[config.mk]
export PLATFORM = ihp-sg13g2
export DESIGN_NAME = multicycle_ctrl
export DESIGN_NICKNAME = d
export VERILOG_FILES = /design/src/rtl/mc_defs.sv /design/src/rtl/mc_decode.sv /design/src/rtl/multicycle_ctrl.sv
export SDC_FILE = /design/constraint.sdc
export NUM_CORES = 1
export LEC_CHECK = 0
export BUFFER_PORTS_ARGS = -buffer_cell sg13g2_buf_2
export CAP_MARGIN = 20
export CORE_UTILIZATION = 30
export DETAILED_ROUTE_END_ITERATION = 6
export PLACE_DENSITY = 0.65
export SLEW_MARGIN = 15
export SYNTH_ARGS = -nofsm -noshare
export SYNTH_HDL_FRONTEND = slang
export SYNTH_SLANG_ARGS = --single-unit
[constraint.sdc]
create_clock -name clk -period 0.9 [get_ports clk]
set_input_delay 0.045 -clock clk [delete_from_list [all_inputs] [get_ports clk]]
set_output_delay 0.045 -clock clk [all_outputs]
set_load 0.1 [all_outputs]
[src/rtl/mc_defs.sv]
// Shared encodings for the multicycle controller: state codes, opcode and
// funct values, and the select codes driven onto the datapath.
package mc_defs;

  // Instruction-phase state encodings
  localparam logic [2:0] S_IF   = 3'b000;
  localparam logic [2:0] S_ID   = 3'b001;
  localparam logic [2:0] S_EXE  = 3'b010;
  localparam logic [2:0] S_MEM  = 3'b011;
  localparam logic [2:0] S_WB   = 3'b100;
  localparam logic [2:0] S_HALT = 3'b111;

  // Opcodes
  localparam logic [5:0] OP_RTYPE = 6'b000000;
  localparam logic [5:0] OP_ADDIU = 6'b001001;
  localparam logic [5:0] OP_ANDI  = 6'b001100;
  localparam logic [5:0] OP_ORI   = 6'b001101;
  localparam logic [5:0] OP_XORI  = 6'b001110;
  localparam logic [5:0] OP_SLTI  = 6'b001010;
  localparam logic [5:0] OP_LW    = 6'b100011;
  localparam logic [5:0] OP_SW    = 6'b101011;
  localparam logic [5:0] OP_BEQ   = 6'b000100;
  localparam logic [5:0] OP_BNE   = 6'b000101;
  localparam logic [5:0] OP_BLTZ  = 6'b000001;
  localparam logic [5:0] OP_J     = 6'b000010;
  localparam logic [5:0] OP_JAL   = 6'b000011;
  localparam logic [5:0] OP_HALT  = 6'b111111;

  // R-type funct codes
  localparam logic [5:0] F_ADD = 6'b100000;
  localparam logic [5:0] F_SUB = 6'b100010;
  localparam logic [5:0] F_AND = 6'b100100;
  localparam logic [5:0] F_OR  = 6'b100101;
  localparam logic [5:0] F_SLT = 6'b101010;
  localparam logic [5:0] F_SLL = 6'b000000;
  localparam logic [5:0] F_JR  = 6'b001000;

  // ALU operation codes
  localparam logic [2:0] ALU_ADD = 3'b000;
  localparam logic [2:0] ALU_SUB = 3'b001;
  localparam logic [2:0] ALU_SLL = 3'b010;
  localparam logic [2:0] ALU_OR  = 3'b011;
  localparam logic [2:0] ALU_AND = 3'b100;
  localparam logic [2:0] ALU_SLT = 3'b101;
  localparam logic [2:0] ALU_XOR = 3'b110;

  // Next-PC source codes
  localparam logic [1:0] PC_PLUS4  = 2'b00;
  localparam logic [1:0] PC_BRANCH = 2'b01;
  localparam logic [1:0] PC_RS     = 2'b10;
  localparam logic [1:0] PC_JUMP   = 2'b11;

  // Destination register codes
  localparam logic [1:0] RD_R31 = 2'b00;
  localparam logic [1:0] RD_RT  = 2'b01;
  localparam logic [1:0] RD_RD  = 2'b10;

  // Branch flavour, used to pick the flag that decides the branch
  localparam logic [1:0] BR_BEQ  = 2'b00;
  localparam logic [1:0] BR_BNE  = 2'b01;
  localparam logic [1:0] BR_BLTZ = 2'b10;

  // One-hot instruction class produced by the decoder
  typedef struct packed {
    logic rtype;
    logic imm;
    logic load;
    logic store;
    logic branch;
    logic jump;
    logic jal;
    logic jr;
    logic halt;
    logic illegal;
  } ins_class_t;

endpackage

[src/rtl/mc_decode.sv]
// Combinational instruction decoder: maps OpCode/func to a one-hot class
// plus the ALU operation, extension mode and shift-amount select.
module mc_decode
  import mc_defs::*;
(
  input  logic [5:0]  OpCode,
  input  logic [5:0]  func,
  output ins_class_t  cls,
  output logic [2:0]  alu_op,
  output logic        ext_sel,
  output logic        use_shamt,
  output logic [1:0]  br_type
);

  // Decode; func only matters under the R-type opcode
  always_comb begin
    cls       = '0;
    alu_op    = ALU_ADD;
    ext_sel   = 1'b1;
    use_shamt = 1'b0;
    br_type   = BR_BEQ;
    case (OpCode)
      OP_RTYPE: begin
        case (func)
          F_ADD: cls.rtype = 1'b1;
          F_SUB: begin cls.rtype = 1'b1; alu_op = ALU_SUB; end
          F_AND: begin cls.rtype = 1'b1; alu_op = ALU_AND; end
          F_OR:  begin cls.rtype = 1'b1; alu_op = ALU_OR;  end
          F_SLT: begin cls.rtype = 1'b1; alu_op = ALU_SLT; end
          F_SLL: begin cls.rtype = 1'b1; alu_op = ALU_SLL; use_shamt = 1'b1; end
          F_JR:  cls.jr = 1'b1;
          default: cls.illegal = 1'b1;
        endcase
      end
      OP_ADDIU: cls.imm = 1'b1;
      OP_ANDI:  begin cls.imm = 1'b1; alu_op = ALU_AND; ext_sel = 1'b0; end
      OP_ORI:   begin cls.imm = 1'b1; alu_op = ALU_OR;  ext_sel = 1'b0; end
      OP_XORI:  begin cls.imm = 1'b1; alu_op = ALU_XOR; ext_sel = 1'b0; end
      OP_SLTI:  begin cls.imm = 1'b1; alu_op = ALU_SLT; end
      OP_LW:    cls.load  = 1'b1;
      OP_SW:    cls.store = 1'b1;
      OP_BEQ:   begin cls.branch = 1'b1; alu_op = ALU_SUB; br_type = BR_BEQ; end
      OP_BNE:   begin cls.branch = 1'b1; alu_op = ALU_SUB; br_type = BR_BNE; end
      // bltz adds rs to $0 so the sign flag reflects rs itself
      OP_BLTZ:  begin cls.branch = 1'b1; alu_op = ALU_ADD; br_type = BR_BLTZ; end
      OP_J:     cls.jump = 1'b1;
      OP_JAL:   cls.jal  = 1'b1;
      OP_HALT:  cls.halt = 1'b1;
      default:  cls.illegal = 1'b1;
    endcase
  end

endmodule

[src/rtl/multicycle_ctrl.sv]
// Multicycle MIPS-subset control unit: instruction-phase state machine and
// per-state datapath enables/selects, combinational from the state register.
module multicycle_ctrl
  import mc_defs::*;
(
  input  logic       clk,
  input  logic       reset,
  input  logic [5:0] OpCode,
  input  logic [5:0] func,
  input  logic       zero,
  input  logic       sign,
  output logic [2:0] state,
  output logic       PCWre,
  output logic       IRWre,
  output logic       InsMemRW,
  output logic       RegWre,
  output logic       ALUSrcA,
  output logic       ALUSrcB,
  output logic       ExtSel,
  output logic       mRD,
  output logic       mWR,
  output logic       DBDataSrc,
  output logic       WrRegDSrc,
  output logic [1:0] RegDst,
  output logic [1:0] PCSrc,
  output logic [2:0] ALUOp
);

  logic [2:0]  state_reg;
  logic [2:0]  state_next;
  ins_class_t  cls;
  logic [2:0]  alu_op;
  logic        ext_sel;
  logic        use_shamt;
  logic [1:0]  br_type;
  logic        br_taken;

  mc_decode u_decode (
    .OpCode    (OpCode),
    .func      (func),
    .cls       (cls),
    .alu_op    (alu_op),
    .ext_sel   (ext_sel),
    .use_shamt (use_shamt),
    .br_type   (br_type)
  );

  assign state = state_reg;

  // Branch condition from the ALU flags
  always_comb begin
    case (br_type)
      BR_BEQ:  br_taken = zero;
      BR_BNE:  br_taken = ~zero;
      BR_BLTZ: br_taken = sign;
      default: br_taken = 1'b0;
    endcase
  end

  // Next-state selection; unused encodings recover to IF
  always_comb begin
    state_next = S_IF;
    case (state_reg)
      S_IF:  state_next = S_ID;
      S_ID: begin
        if (cls.halt)
          state_next = S_HALT;
        else if (cls.jump || cls.jal || cls.jr || cls.illegal)
          state_next = S_IF;
        else
          state_next = S_EXE;
      end
      S_EXE: begin
        if (cls.branch)
          state_next = S_IF;
        else if (cls.load || cls.store)
          state_next = S_MEM;
        else
          state_next = S_WB;
      end
      S_MEM:  state_next = cls.load ? S_WB : S_IF;
      S_WB:   state_next = S_IF;
      S_HALT: state_next = S_HALT;
      default: state_next = S_IF;
    endcase
  end

  // State register with synchronous reset to IF
  always_ff @(posedge clk) begin
    if (reset)
      state_reg <= S_IF;
    else
      state_reg <= state_next;
  end

  // Per-state enables and selects; everything held low while reset is high
  always_comb begin
    PCWre     = 1'b0;
    IRWre     = 1'b0;
    InsMemRW  = 1'b0;
    RegWre    = 1'b0;
    ALUSrcA   = 1'b0;
    ALUSrcB   = 1'b0;
    ExtSel    = 1'b0;
    mRD       = 1'b0;
    mWR       = 1'b0;
    DBDataSrc = 1'b0;
    WrRegDSrc = 1'b0;
    RegDst    = RD_R31;
    PCSrc     = PC_PLUS4;
    ALUOp     = ALU_ADD;
    if (!reset) begin
      // ALU controls stay stable for the whole execution of the instruction
      if (state_reg == S_ID || state_reg == S_EXE ||
          state_reg == S_MEM || state_reg == S_WB) begin
        ALUOp   = alu_op;
        ALUSrcA = use_shamt;
        ALUSrcB = cls.imm | cls.load | cls.store;
        ExtSel  = ext_sel;
      end
      case (state_reg)
        S_IF: begin
          InsMemRW = 1'b1;
          IRWre    = 1'b1;
        end
        S_ID: begin
          if (cls.jump) begin
            PCWre = 1'b1;
            PCSrc = PC_JUMP;
          end else if (cls.jal) begin
            PCWre     = 1'b1;
            PCSrc     = PC_JUMP;
            RegWre    = 1'b1;
            RegDst    = RD_R31;
            WrRegDSrc = 1'b0;
          end else if (cls.jr) begin
            PCWre = 1'b1;
            PCSrc = PC_RS;
          end else if (cls.illegal) begin
            PCWre = 1'b1;
            PCSrc = PC_PLUS4;
          end
        end
        S_EXE: begin
          if (cls.branch) begin
            PCWre = 1'b1;
            PCSrc = br_taken ? PC_BRANCH : PC_PLUS4;
          end
        end
        S_MEM: begin
          mRD = cls.load;
          if (cls.store) begin
            mWR   = 1'b1;
            PCWre = 1'b1;
          end
        end
        S_WB: begin
          PCWre     = 1'b1;
          RegWre    = 1'b1;
          WrRegDSrc = 1'b1;
          RegDst    = cls.rtype ? RD_RD : RD_RT;
          DBDataSrc = cls.load;
        end
        default: ;
      endcase
    end
  end

endmodule

==> results_dict.tcl, run 1 <==
set metrics [dict create \
    outcome "complete, but fails checks" \
    failed_checks "setup timing" \
    grt_first_pass_wirelength_um 7696 \
    synth_sequential_area_ratio 0.1086 \
    clock_tree.buffer_depth 2 \
    clkLatencyLatePin_ns 0.14 \
    grt_max_degree 9 \
    fp.dieArea_sq_um 10440 \
    io_pins 37 \
    clock_sink_count 3 \
    cts_inserted_buffers 3 \
    cts_hold_buffers 0 \
    combined_global_route_utilization_of_all_metal_layers 0.06573 \
    viasPerCell 5.696 \
    fin_skew_ns 0.004776 \
    yosys_register_bits 3 \
    startpoint "state[2]" \
    synth_top_cells_by_area "sg13g2_dfrbpq_1, sg13g2_o21ai_1, sg13g2_nor2_1" \
    worst_setup_path_category "register to output port" \
    fmaxAchievable_mhz 895.9 \
    detail_route.drc_violations 0 \
    route.layer.metal2.wl_um 2688 \
    tritoncts "done" \
    yosys_warnings 1 \
    holdPathEnd "state[2]" \
    cts_htree_levels 1 \
    finish.net_count 241 \
    area_growth_pct 115.3 \
    reg2reg_setup_slack_ns 0.03 \
    timing.rr.start "state[0]" \
    clock-root-buffer "sg13g2_buf_2" \
    syn_inst 125 \
    final_critical_path_setup_slack_ns -0.2162 \
    rr_worst_depth 6 \
    synth_area_leader_cell "sg13g2_dfrbpq_1" \
    starting_drt_drc_count 95 \
    chipWidth_um 102.2 \
    detail-route-antenna-nets 0 \
    largest_register_ffs 3 \
    power_density_nw_per_um2 239.8 \
    starting_density 0.3157 \
    number_of_cells_after_detailed_placement 209 \
    reg2reg_to "state[2]" \
    core_region_area_sq_um 4287 \
    clock_input_transition_at_the_sequential_cells_of_the_worst_setup_and_hold_paths_ns 0.03 \
    grt_setup_unrepaired "yes" \
    hold_viol 0 \
    die_height_um 102.2 \
    synth.distinct_cells 32 \
    initial_antenna_violation_count 0 \
    hold_critical_path_depth 3 \
    static-leakage-power_nw 125.5 \
    max_cap_violations 0 \
    routedWlPerCell_um 22.03 \
    post-route-min-period_ns 1.116 \
    hp-class "input pin to register" \
    gpl.final_weighted_congestion 0.5171 \
    numPortBuffers 36 \
    netlist_area_sq_um 1354 \
    setup_viol_count_final 18 \
    synthesis.area_per_instance_sq_um 10.83 \
    detailedPlacementHpwl_um 3890 \
    worst_slew_pin_slew_ns 0.2329 \
    finish.utilization 0.6796 \
    report.final.slew_viol_count 0 \
    timing.final.crit_share 1.240 \
    n_antenna_cell 0 \
    layout.cells.non_filler 224 \
    power_mw 0.6988 \
    cp-end-kind "output port" \
    grt-ovfl-total 0 \
    drv_fanout 0 \
    final_wl_um 4935 \
    vdd.ir_drop.worst_v 0.002912 \
    critPathLaunchType "register" \
    final.hold.worst_slack_ns 0.1991 \
    timing.max_slew.rel_slack 0.9071 \
    cp.required_ns 0.85 \
    detailroute.via_count 1276 \
    maximum_fanout_along_the_worst_path 5 \
    first_pass_iters 4 \
    wl_metal3_um 1889 \
    tap-cell-count 0 \
    via_count_of_the_first_global_routing_pass 1259 \
    setup-tns-final_ns -2.608 \
    min-delay-start "reset" \
    wl_metal4_um 357 \
    crit_arrival_ns 1.07 \
    drive_gt1_frac 0.3929 \
    placementRows 17 \
    netlist.area_leader.share 0.1086 \
]
## worst max-delay path by stage
stage | slack (ns) | endpoint
2_1_floorplan | -0.77 | PCWre
3_3_place_gp | -0.09 | PCSrc[1]
3_5_place_dp | -0.18 | PCWre
4_1_cts | -0.21 | PCSrc[1]
5_1_grt | -0.29 | PCSrc[1]
6_report | -0.22 | ALUOp[2]
## cell type report
type | instances | area [sq um]
tie cells | 3 | 21.77
multi-input cells | 105 | 1147
fillers | 203 | 1374
clock buffers | 3 | 27.22
repair buffers | 101 | 1511
clock inverters | 1 | 5.443
flip-flops and latches | 3 | 152.4
inverters | 8 | 48.99
## cell families (layout without fill, tap and decap cells)
kind of cell / after synthesis / count (layout) / share of synthesized area
buffers and inverters: 16 / 113 / 0.1408
multiplexers: 1 / 1 / 0.01341
flip-flops: 3 / 3 / 0.1086
AO/OA/AOI/OAI: 29 / 29 / 0.2170
XOR/XNOR: 2 / 2 / 0.02145
other: 1 / 3 / 0.005363
AND/OR/NAND/NOR: 73 / 73 / 0.4934
## Yosys cell counts, drive strengths merged
library cell  instances
a21oi                 6
or2                   2
or3                   2
nor2b                 5
xor2                  1
nor4                  6
and2                  7
nand2                12
buf                   8
tiehi                 1
nor2                 15
a21o                  4
nand2b                5
nor3                  7
nand3                 9
nand4                 2
xnor2                 1
mux2                  1
o21ai                13
and4                  1
a22oi                 6
dfrbpq                3
inv                   8
## stage by stage
step / worst slack [ns] / cell area, sq um
3_3_place_gp: -0.09387 / 2705
5_1_grt: -0.2853 / 2914
2_1_floorplan: -0.7749 / 1511
6_report: -0.2162 / 2914
3_5_place_dp: -0.1808 / 2705
4_1_cts: -0.2058 / 2841
## where the power goes
| group | switching (mW) | internal, mW |
|---|---|---|
| Clock | 0.0497 | 0.0684 |
| Combinational | 0.215 | 0.172 |
| Sequential | 0.00485 | 0.188 |
| Total | 0.270 | 0.429 |
## critical path, cell delays in order (launching register included)
cell	delay, ns
sg13g2_dfrbpq_2	0.21
sg13g2_buf_1	0.09
sg13g2_xnor2_1	0.09
sg13g2_nand2b_1	0.07
sg13g2_buf_4	0.10
sg13g2_nor4_2	0.21
sg13g2_buf_16	0.15
## cell usage in the layout, fill, tap and decap left out, types with 7 or more instances in the layout
master,count
sg13g2_nor3_2,7
sg13g2_o21ai_1,13
sg13g2_nand3_1,9
sg13g2_inv_1,8
sg13g2_buf_2,32
sg13g2_buf_16,18
sg13g2_buf_1,51
sg13g2_nand2_1,8
sg13g2_nor2_1,9
## routing by layer
layer	share of wire	up-vias	global-route usage
Metal5	0	-	0
Metal4	0.072	0	0
Metal3	0.38	71	0.08770
Metal2	0.54	574	0.1899
Metal1	-	631	-
## what timing repair did
item	in CTS	in global routing
cloned	0	0
resized for setup	14	8
setup buffers	8	7
pin swaps	11	13
setup endpoints to repair	18	21
Note: power is estimated with default switching activity, not from simulation.
==> inputs of run 2 (changes only) <==
- CELL_PAD_IN_SITES_DETAIL_PLACEMENT: not set -> 1
- CELL_PAD_IN_SITES_GLOBAL_PLACEMENT: not set -> 2
- CORE_UTILIZATION: 30 -> 29
- HOLD_SLACK_MARGIN: not set -> 0.02
- PLACE_DENSITY: 0.65 -> 0.95
- clock period: 0.9 -> 1.4 ns (I/O delays scaled with it)
==> run 2 against run 1 <==
  * The flow now finishes without violations
  * Utilization is 28 points lower
  * Register-to-register slack improved by 0.44 ns
  * Clock power is 36% lower
  * Die area increased by 2.3%
  * Sequential share of layout area up 3.6 points
  * Hold slack worse by 0.082 ns
  * Count of clock-buffer cells in the layout unchanged
  * Global-route usage is 1.4 points lower
  * Clock skew is 0.0034 ns lower
  * Largest power group unchanged
  * Critical path type unchanged
  * Non-clock buffer count is 58 lower
  * Cell count decreased by 26%
  * Critical path depth up 1
==> results_dict.tcl, run 2 (same netlist as run 1, synthesis figures left out) <==
set metrics [dict create \
    outcome "finished clean" \
    finish.net_count 183 \
    core_region_area_sq_um 4349 \
    fillers 373 \
    area.sequential_sq_um 152.4 \
    detailroute.via_count 981 \
    clock_tree.buffer_depth 2 \
    detail-route-antenna-nets 0 \
    initial_antenna_violation_count 0 \
    startpoint "state[1]" \
    drive_gt1_frac 0.3675 \
    placementRows 17 \
    hp-class "input pin to register" \
    tap-cell-count 0 \
    fp.dieArea_sq_um 10680 \
    first_pass_iters 4 \
    critical-path-max-stage-delay_ns 0.24 \
    critPathSlowestCell "sg13g2_buf_2" \
    io_pins 37 \
    grt_setup_unrepaired "no" \
    cts_inserted_buffers 3 \
    chipWidth_um 103.3 \
    via_count_of_the_first_global_routing_pass 1036 \
    grt_max_degree 9 \
    clock_input_transition_at_the_sequential_cells_of_the_worst_setup_and_hold_paths_ns 0.03 \
    starting_density 0.3112 \
    static-leakage-power_nw 148.7 \
    count_of_buffer_and_inverter_cells_on_the_critical_path 3 \
    fmaxAchievable_mhz 774.2 \
    grt_first_pass_wirelength_um 6350 \
    viasPerCell 5.910 \
    timing.final.crit_share 0.9226 \
    critPathLaunchType "register" \
    hold_viol 0 \
    n_antenna_cell 0 \
    most-common-layout-cells "sg13g2_buf_2, sg13g2_o21ai_1, sg13g2_nand2_1, sg13g2_nor2_1, sg13g2_nand3_1" \
    detailedPlacementHpwl_um 3355 \
    power_density_nw_per_um2 212.5 \
    maximum_fanout_along_the_worst_path 7 \
    power_mw 0.3686 \
    timing.max_slew.rel_slack 0.9104 \
    setup_viol_count_final 0 \
    crit_path_cell_trace "buf_1 -> nor3_1 -> nand2_1 -> inv_2 -> nor3_2 -> o21ai_1 -> buf_2" \
    die_height_um 103.3 \
    largest_register_ffs 3 \
    preCtsSetupSlack_ns 0.1858 \
    numPortBuffers 36 \
    multi_input_area_sq_um 1089 \
    max_cap_violations 0 \
    routedWlPerCell_um 23.63 \
    fin_skew_ns 0.001418 \
    cp.required_ns 1.33 \
    drv_fanout 0 \
    tritoncts "done" \
    worst_setup_path_category "register to output port" \
    min-delay-start "reset" \
    combined_global_route_utilization_of_all_metal_layers 0.05178 \
    cp-end-kind "output port" \
    clkLatencyLatePin_ns 0.14 \
    crit_arrival_ns 1.22 \
    vdd.ir_drop.worst_v 0.001836 \
    clock-root-buffer "sg13g2_buf_2" \
    report.final.slew_viol_count 0 \
    post-route-min-period_ns 1.292 \
    cts_htree_levels 1 \
    timing.rr.start "state[0]" \
    detail_route.drc_violations 0 \
    mostFrequentLayoutCell "sg13g2_buf_2" \
    cp_top_family "buffers and inverters" \
    area_growth_pct 28.15 \
    starting_drt_drc_count 43 \
    grt-ovfl-total 0 \
    final_wl_um 3922 \
    clock_sink_count 3 \
    worst_slew_pin_slew_ns 0.2246 \
    gpl.final_weighted_congestion 0.4950 \
    final_critical_path_setup_slack_ns 0.1083 \
]
## run 2: cell count changes in the layout (fill, tap and decap cells not counted), sizes merged
cell  previous run  this run
buf            104        46
## run 2: final timing paths
path                                  to  slack [ns]  depth (start not counted)
worst max-delay path               PCWre        0.11                          7
worst min-delay path            state[0]        0.12                          2
worst max register to register  state[2]        0.47                          5
worst min register to register  state[0]        0.39                          2
## run 2: worst register-to-register path, stage by stage (launching register included)
cell and delay, ns:
sg13g2_dfrbpq_2 0.20, sg13g2_buf_1 0.17, sg13g2_inv_1 0.09, sg13g2_nor4_1 0.17, sg13g2_o21ai_1 0.09, sg13g2_a21oi_1 0.08
## run 2: final cells by class
class / count / share of cell area
Sequential cell: 3 / 0.08787
Inverter: 8 / 0.02615
Tie cell: 3 / 0.01255
Clock inverter: 1 / 0.003138
Clock buffer: 3 / 0.01569
Multi-Input combinational cell: 105 / 0.6276
Timing Repair Buffer: 43 / 0.2270
## run 2: report_power, final
group          switching, mW  internal [mW]
sequential           0.00259          0.121
clock                 0.0315         0.0440
combinational          0.119         0.0502
## run 2: what timing repair did
item	in CTS	in global routing
gates resized for setup	0	2
hold buffers	0	0
endpoints found under the setup margin	0	3
endpoints found under the hold margin	0	0
setup buffers	0	0
## run 2: layer usage
metal	vias up	global-route usage	wire length [um]
Metal1	513	-	-
Metal2	453	0.1390	2182
Metal3	15	0.07640	1699
Metal4	0	0	40
Metal5	-	0	0
## run 2: metrics by stage
| step | setup TNS [ns] | util | hold slack (ns) | instance area, sq um | std cells |
|---|---|---|---|---|---|
| final | 0 | 0.3988 | 0.1166 | 1735 | 166 |
| after global routing | 0 | 0.3988 | 0.1288 | 1735 | 166 |
| after CTS | 0 | 0.3938 | 0.1071 | 1713 | 166 |
| after detailed placement | 0 | 0.3863 | 0.2516 | 1680 | 162 |
| after global placement | 0 | 0.3863 | 0.2502 | 1680 | 162 |
| after floorplan | -0.9314 | - | 0.1227 | 1444 | 127 |
==> inputs of run 3 (changes only) <==
- CORE_UTILIZATION: 29 -> 27
- PLACE_DENSITY: 0.95 -> 0.92
- clock period: 1.4 -> 1.2 ns (I/O delays scaled with it)
==> run 3 against run 2 <==
  * First-iteration DRC count rose by 26%
  * Clock skew is 0.00082 ns lower
  * Hold slack got worse by 0.0084 ns
  * Register-to-register slack got worse by 0.14 ns
  * Wire length grew 21%
==> results_dict.tcl, run 3 (same netlist as run 1, synthesis figures left out) <==
set metrics [dict create \
    outcome "finished clean" \
    reg2reg_setup_slack_ns 0.33 \
    clock_power_share 0.250 \
    highest_layer "Metal4" \
    placementRows 18 \
    clock_input_transition_at_the_sequential_cells_of_the_worst_setup_and_hold_paths_ns 0.03 \
    drive_gt1_frac 0.4261 \
    setup_viol_count_final 0 \
    clock_tree.buffer_depth 2 \
    fp.dieArea_sq_um 11190 \
    startpoint "state[1]" \
    cp-end-kind "output port" \
    die_height_um 105.8 \
    number_of_cells_after_detailed_placement 165 \
    viasPerCell 5.920 \
    critPathSlowestCell "sg13g2_dfrbpq_2" \
    post-route-min-period_ns 1.189 \
    wl_metal3_um 1824 \
    n_antenna_cell 0 \
    chipWidth_um 105.8 \
    critical-path-max-stage-delay_ns 0.21 \
    tritoncts "done" \
    drv_fanout 0 \
    vdd.ir_drop.worst_v 0.001479 \
    timing.final.crit_share 0.9910 \
    worst_setup_path_category "register to output port" \
    clkLatencyLatePin_ns 0.15 \
    crit_path_cell_trace "buf_2 -> nand2_1 -> nor4_2 -> nor3_2 -> o21ai_1 -> buf_16" \
    fin_skew_ns 0.0005934 \
    starting_drt_drc_count 54 \
    fmaxAchievable_mhz 840.9 \
    first_pass_iters 4 \
    final_wl_um 4728 \
    detailroute.via_count 1042 \
    power_mw 0.5113 \
    hold_critical_path_depth 2 \
    cts_htree_levels 1 \
    hold_viol 0 \
    clock-root-buffer "sg13g2_buf_4" \
    area_growth_pct 67.69 \
    largest_register_ffs 3 \
    grt_max_degree 9 \
    seq_power_share 0.284 \
    detail_route.drc_violations 0 \
    reg2reg_to "state[1]" \
    detail-route-antenna-nets 0 \
    numPortBuffers 36 \
    share_comb_of_total_power 0.466 \
    finish.net_count 193 \
    initial_antenna_violation_count 0 \
    critPathCapture "PCWre" \
    detailedPlacementHpwl_um 3624 \
    critPathLaunchType "register" \
    total_switching_power_mw 0.1882 \
    cts_inserted_buffers 3 \
    timing.max_slew.rel_slack 0.9023 \
    most-common-layout-cells "sg13g2_buf_2, sg13g2_o21ai_1, sg13g2_buf_1, sg13g2_buf_16, sg13g2_nand2_1" \
    maximum_fanout_along_the_worst_path 7 \
    hp-class "input pin to register" \
    power_density_nw_per_um2 225.3 \
    rr_worst_depth 5 \
    route.layer.metal2.wl_um 2783 \
    grt_first_pass_wirelength_um 6969 \
    timing.rr.start "state[1]" \
    max_cap_violations 0 \
    via_count_of_the_first_global_routing_pass 1061 \
    core_region_area_sq_um 4768 \
    starting_density 0.2839 \
    routedWlPerCell_um 26.86 \
    gpl.final_weighted_congestion 0.4903 \
    layout.cells.non_filler 176 \
    clock_sink_count 3 \
    p_sw_frac 0.3680 \
    combined_global_route_utilization_of_all_metal_layers 0.05402 \
    crit_arrival_ns 1.13 \
    wl_metal4_um 119 \
    worst_slew_pin_slew_ns 0.2449 \
    static-leakage-power_nw 159.1 \
    cp.required_ns 1.14 \
    tap-cell-count 0 \
    mostFrequentLayoutCell "sg13g2_buf_2" \
    report.final.slew_viol_count 0 \
    grt-ovfl-total 0 \
    cell_internal_pwr_mw 0.3230 \
    io_pins 37 \
    finish.utilization 0.4760 \
]
run 3: cell count changes in the layout (fill, tap and decap cells not counted), moves of 2 or more:
cell	change
sg13g2_nor2_1	-2
sg13g2_nand2_1	-2
sg13g2_a21o_2	+2
sg13g2_buf_16	+11
sg13g2_nand2_2	+2
sg13g2_buf_2	-12
sg13g2_nor2_2	+2
sg13g2_buf_4	+5
sg13g2_a21o_1	-2
sg13g2_buf_1	+7
run 3: worst min path at each step:
stage	startpoint	endpoint	slack, ns
2_1_floorplan	reset	state[0]	0.11
3_3_place_gp	reset	state[2]	0.24
3_5_place_dp	reset	state[0]	0.25
4_1_cts	reset	state[0]	0.1
5_1_grt	reset	state[0]	0.11
6_report	reset	state[0]	0.11
run 3: repair_timing:
action,4_1_cts,5_1_grt
endpoints found under the setup margin,5,8
hold endpoints to repair,0,0
pin swaps,0,9
hold buffers,0,0
setup buffers,2,5
gates resized for setup,3,11
run 3: cell type report:
type                    instances  area, sq um
fillers                       356         2498
multi-input cells             105         1129
repair buffers                 53        867.3
flip-flops and latches          3        152.4
inverters                       8        50.80
clock buffers                   3        43.55
tie cells                       3        21.77
clock inverters                 1        5.443
run 3: per-stage QoR:
stage	TNS (ns)	hold slack [ns]	area (sq um)	setup WS [ns]
after floorplan	-2.415	0.1127	1453	-0.4899
after global routing	-0.2024	0.1119	2270	-0.06112
final	0	0.1083	2270	0.01078
after global placement	0	0.2400	2094	0.06975
after detailed placement	0	0.2502	2094	0.02723
after CTS	0	0.09746	2188	0.01127
run 3: worst max-delay path, delay by kind of cell, from the launching register on:
kind | cells | cell delay (ns)
AO/OA/AOI/OAI | 1 | 0.12
buffers and inverters | 2 | 0.29
flip-flops | 1 | 0.21
AND/OR/NAND/NOR | 3 | 0.37
run 3: layer usage:
metal | track usage | vias up
Metal2 | 0.1527 | 484
Metal5 | 0 | -
Metal3 | 0.07351 | 22
Metal4 | 0 | 0
Metal1 | - | 536
run 3: power groups by stage:
stage / sequential (mW) / combinational [mW] / clock [mW]
2_1_floorplan: 0.159 / 0.140 / 0
3_3_place_gp: 0.145 / 0.216 / 0
3_5_place_dp: 0.145 / 0.222 / 0
4_1_cts: 0.144 / 0.228 / 0.129
5_1_grt: 0.145 / 0.254 / 0.139
6_report: 0.145 / 0.238 / 0.128
